===== src/rtl/leaf_out_arbiter.sv =====
// Round-robin arbiter sharing one registered leaf_interface output among NUM_REQ streams.
// Optional LEAF_ARB_TAG_EN adds a registered src_id output naming the producer of dout.
module leaf_out_arbiter #(
  parameter int unsigned NUM_REQ      = 4,
  parameter int unsigned PAYLOAD_BITS = 32,
  parameter int unsigned BURST_WORDS  = 4,
  parameter int unsigned IDX_W        = 2
) (
  input  logic                            clk_user,
  input  logic                            reset,
  input  logic [NUM_REQ*PAYLOAD_BITS-1:0] din_req,
  input  logic [NUM_REQ-1:0]              vld_req,
  output logic [NUM_REQ-1:0]              ack_req,
  output logic [PAYLOAD_BITS-1:0]         dout,
  output logic                            vld_out,
  input  logic                            ack_out
`ifdef LEAF_ARB_TAG_EN
  ,
  output logic [IDX_W-1:0]                src_id
`endif
);

  localparam int unsigned CNT_W = (BURST_WORDS < 2) ? 1 : $clog2(BURST_WORDS);

  typedef enum logic {IDLE, GRANT} state_t;

  state_t                    state_q, state_d;
  logic [IDX_W-1:0]          grant_idx;
  logic [IDX_W-1:0]          rr_ptr;
  logic [IDX_W-1:0]          rr_next;
  logic [CNT_W-1:0]          burst_cnt;
  logic [IDX_W-1:0]          pick_idx;
  logic [IDX_W-1:0]          pick_cand;
  logic                      pick_found;
  logic [PAYLOAD_BITS-1:0]   grant_word;
  logic                      grant_vld;
  logic                      free;
  logic                      xfer;
  logic                      leave;

  assign free      = !vld_out || ack_out;
  assign grant_vld = vld_req[grant_idx];
  assign rr_next   = (grant_idx == IDX_W'(NUM_REQ - 1)) ? '0 : grant_idx + IDX_W'(1);

  // First requesting index at or after rr_ptr, wrapping modulo NUM_REQ.
  always_comb begin
    pick_found = 1'b0;
    pick_idx   = '0;
    pick_cand  = '0;
    for (int unsigned k = 0; k < NUM_REQ; k++) begin
      pick_cand = IDX_W'((32'(rr_ptr) + k) % NUM_REQ);
      if (!pick_found && vld_req[pick_cand]) begin
        pick_found = 1'b1;
        pick_idx   = pick_cand;
      end
    end
  end

  always_comb begin
    grant_word = '0;
    for (int unsigned i = 0; i < NUM_REQ; i++) begin
      if (grant_idx == IDX_W'(i)) grant_word = din_req[i*PAYLOAD_BITS +: PAYLOAD_BITS];
    end
  end

  // State register.
  always_ff @(posedge clk_user or negedge reset) begin
    if (!reset) state_q <= IDLE;
    else        state_q <= state_d;
  end

  // Next state: release the grant on a finished burst or when the grantee goes idle.
  always_comb begin
    state_d = state_q;
    leave   = 1'b0;
    case (state_q)
      IDLE: begin
        if (pick_found) state_d = GRANT;
      end
      GRANT: begin
        if (!grant_vld || (xfer && burst_cnt == CNT_W'(BURST_WORDS - 1))) begin
          state_d = IDLE;
          leave   = 1'b1;
        end
      end
      default: state_d = IDLE;
    endcase
  end

  // Acks are combinational so a freeing downstream ack can be used in the same cycle.
  always_comb begin
    ack_req = '0;
    xfer    = 1'b0;
    if (state_q == GRANT && grant_vld && free) begin
      ack_req[grant_idx] = 1'b1;
      xfer               = 1'b1;
    end
  end

  always_ff @(posedge clk_user or negedge reset) begin
    if (!reset) begin
      grant_idx <= '0;
      rr_ptr    <= '0;
      burst_cnt <= '0;
    end else begin
      if (state_q == IDLE && pick_found) begin
        grant_idx <= pick_idx;
        burst_cnt <= '0;
      end else if (xfer) begin
        burst_cnt <= burst_cnt + CNT_W'(1);
      end
      if (leave) rr_ptr <= rr_next;
    end
  end

  // Output stage holds its word until the leaf interface accepts it.
  always_ff @(posedge clk_user or negedge reset) begin
    if (!reset) begin
      dout    <= '0;
      vld_out <= 1'b0;
    end else if (xfer) begin
      dout    <= grant_word;
      vld_out <= 1'b1;
    end else if (ack_out) begin
      vld_out <= 1'b0;
    end
  end

`ifdef LEAF_ARB_TAG_EN
  always_ff @(posedge clk_user or negedge reset) begin
    if (!reset)    src_id <= '0;
    else if (xfer) src_id <= grant_idx;
  end
`endif

endmodule


===== config.mk =====
export PLATFORM = ihp-sg13g2
export DESIGN_NAME = leaf_out_arbiter
export DESIGN_NICKNAME = d
export VERILOG_FILES = /design/src/rtl/leaf_out_arbiter.sv
export SDC_FILE = /design/constraint.sdc
export NUM_CORES = 1
export LEC_CHECK = 0
export ABC_AREA = 1
export BUFFER_PORTS_ARGS = -buffer_cell sg13g2_buf_1
export CAP_MARGIN = 20
export CORE_ASPECT_RATIO = 1.1
export CORE_MARGIN = 20
export CORE_UTILIZATION = 40
export CTS_CLUSTER_SIZE = 4
export DETAILED_ROUTE_END_ITERATION = 8
export PLACE_DENSITY = 0.77
export REMOVE_ABC_BUFFERS = 1
export SLEW_MARGIN = 20
export SYNTH_ARGS = -nofsm -noshare
export SYNTH_HDL_FRONTEND = slang
export SYNTH_SLANG_ARGS = --single-unit

===== constraint.sdc =====
create_clock -name clk_user -period 1.2 [get_ports clk_user]
set_input_delay 0.3 -clock clk_user [delete_from_list [all_inputs] [get_ports clk_user]]
set_output_delay 0.3 -clock clk_user [all_outputs]
set_load 0.03 [all_outputs]

==> flow_metrics.env <==
export IMPL_status="complete, but fails checks"
export IMPL_violations="negative setup slack"
export IMPL_drive_gt1_share_pct=11.0
export IMPL_setup_viol=17
export IMPL_synth_top_area_cell="dfrbpq_1"
export IMPL_p_leak_nw=292
export IMPL_grt_pass1_wl_mm=20.5
export IMPL_ctsHtreeMaxLevel=3
export IMPL_num_tap_cells=0
export IMPL_dr_pass1_iters=4
export IMPL_yosys_warnings=1
export IMPL_core_um2=10600
export IMPL_yosysSeqAreaShare_pct=44.0
export IMPL_port_buffer_count=171
export IMPL_syn_area_um2=4460
export IMPL_final_util_pct=61.9
export IMPL_grt_pass1_vias=3063
export IMPL_multi_input_area_um2=2270
export IMPL_antenna_found_initial=0
export IMPL_syn_inst=327
export IMPL_die_h_um=151
export IMPL_drc=0
export IMPL_n_fill_cell=591
export IMPL_slew_violations=0
export IMPL_clkLatencyLatePin_ns=0.23
export IMPL_cp_end_kind="output pin"
export IMPL_endpoint="ack_req[2]"
export IMPL_synth_top_area_share_pct=44.0
export IMPL_relSlewSlack_pct=92.1
export IMPL_switchingPower_w=0.00289
export IMPL_skew_ns=0.00527
export IMPL_grt_start_max_net_pins=9
export IMPL_swShare_pct=37.5
export IMPL_rr_worst_depth=11
export IMPL_finalHoldViolations=0
export IMPL_post_synth_top_count_cell="nand2_1"
export IMPL_syn2layout_area_growth_pct=47.5
export IMPL_critPathArrivalTime_ns=1.18
export IMPL_final_min_clock_period_ns=1.48
export IMPL_fmax_ghz=0.677
export IMPL_cts_hold_buf=0
export IMPL_syn_avg_cell_area_um2=13.6
export IMPL_r2r_start="grant_idx[1]"
export IMPL_min_path_type="reg2reg"
export IMPL_die_w_um=141
export IMPL_seqPwrFrac_pct=38.0
export IMPL_yosys_register_bits=40
export IMPL_fin_hold_ws_ns=0.287
export IMPL_avgRoutedWirePerCell_um=25.3
export IMPL_cts_tree="built"
export IMPL_tightest_slew_ns=0.198
export IMPL_synth_common_cells="nand2_1, a22oi_1, dfrbpq_1"
export IMPL_globalplace_congestion=0.593
export IMPL_start_kind="flip-flop"
export IMPL_clock_tree_buffer_depth=2
export IMPL_dr_total_vias=3078
export IMPL_fin_ws_ns=-0.277
export IMPL_fanout_violations=0
export IMPL_worstSetupStartpoint="grant_idx[1]"
export IMPL_row_count=28
export IMPL_clkPwrFrac_pct=7.3
export IMPL_combPwrFrac_pct=54.7
export IMPL_period_share_pct=123
export IMPL_critPathRequiredTime_ns=0.90
export IMPL_register_area_um2=1970
export IMPL_ys_top_cells_by_area="dfrbpq_1, a22oi_1, nand2_1"
export IMPL_start_util_pct=42.0
export IMPL_cts_sinks=40
export IMPL_p_int_w=0.00481
export IMPL_grt_usage_pct=8.81
export IMPL_ir_drop_mv=17.1
export IMPL_finalWirelength_mm=14.0
export IMPL_cts_reportedPaths_clkPinSlew_ns=0.04
export IMPL_cts_root_buf="buf_4"
export IMPL_io_pins=172
export IMPL_die_area_um2=21200
export IMPL_p_per_area_nw_per_um2=1170
export IMPL_cp_max_fo=4
export IMPL_rrSetupSlack_ns=-0.09
export IMPL_path_class="reg2out"
export IMPL_ys_dominant_reg_cell="dfrbpq_1"
export IMPL_grt_overflow=0
export IMPL_hpwl_mm=11.9
export IMPL_via_per_inst=5.57
export IMPL_ys_types=21
export IMPL_cap_violations=0
export IMPL_cts_buffers=9
export IMPL_n_antenna_cell=0
export IMPL_drt_iter0_drc=206
export IMPL_r2r_end="dout[1]"
export IMPL_grt_setup_unrepaired="yes"
export IMPL_ant_nets=0
export IMPL_layout_nets=690
[placed cells by master, fill, tap and decap left out, types with 2 or more instances in the layout]
cell type	instances
a21oi_1	3
a22oi_1	64
and2_1	32
buf_1	205
buf_16	3
buf_2	13
buf_4	12
buf_8	14
dfrbpq_1	37
dfrbpq_2	3
inv_1	13
inv_2	2
nand2_1	70
nand2_2	7
nand3_1	4
nand4_1	2
nor2_1	18
nor2_2	4
nor2b_1	4
o21ai_1	36
[repair_timing]
item / in CTS / in global routing
setup endpoints to repair: 33 / 44
resized for setup: 27 / 42
pin swaps: 1 / 19
setup buffers: 12 / 7
[critical path, stage by stage, from the launching register on]
cell	delay [ns]
dfrbpq_2	0.23
inv_4	0.04
nor2_2	0.07
nand2_2	0.05
nand2_2	0.03
nand2b_1	0.08
nand3_1	0.15
buf_8	0.13
nor2b_1	0.06
buf_2	0.13
[area by class of cell]
type	instances	share of cell area (%)
repair buffers	238	32.2
multi-input cells	250	34.5
clock buffers	9	1.99
inverters	16	1.46
flip-flops and latches	40	29.9
[power groups by stage]
stage	Clock, W	Combinational (W)	Sequential [W]
4_1_cts	0.000574	0.00379	0.00291
2_1_floorplan	0	0.00180	0.00331
3_5_place_dp	0	0.00358	0.00292
6_report	0.000562	0.00422	0.00292
3_3_place_gp	0	0.00348	0.00291
5_1_grt	0.000629	0.00464	0.00297
[kinds of logic after synthesis]
group           after synthesis  share of synthesized area [%]
simple gates                144                           25.6
xor+xnor                      2                          0.652
flops                        40                           44.0
compound gates              104                           23.7
buf+inv                      37                           6.07
[flip-flops by register name (all words and copies together) (netlist names)]
signal and cells:
burst_cnt 2, dout 32, rr_ptr 2, state_q 1
vld_out 1, grant_idx 2
[worst min path at each step]
stage | end | start | depth (start not counted)
global placement | dout[2] | dout[2] | 2
finish | dout[3] | dout[3] | 2
global route | dout[27] | dout[27] | 2
CTS | dout[3] | dout[3] | 2
detailed placement | dout[3] | dout[3] | 2
floorplan | burst_cnt[0] | burst_cnt[0] | 2
[layer usage]
layer / up-vias / global-route usage, % / wire, um
Metal1: 1624 / - / -
Metal2: 1344 / 24.7 / 7650
Metal3: 110 / 12.1 / 5610
Metal4: 0 / 0.183 / 758
Metal5: - / 0 / 0
[metrics by stage]
step | cells | setup slack (ns) | cell area [um^2] | TNS, ns | power, W
4_1_cts | 553 | -0.248 | 6300 | -2.05 | 0.00728
3_3_place_gp | 536 | -0.123 | 6030 | -2.79 | 0.00638
2_1_floorplan | 306 | -1.91 | 4280 | -54.55 | 0.00511
5_1_grt | 553 | -0.380 | 6580 | -4.80 | 0.00823
6_report | 553 | -0.277 | 6580 | -1.81 | 0.00770
3_5_place_dp | 536 | -0.216 | 6030 | -4.57 | 0.00650
Power figures use the tool's default switching activity.
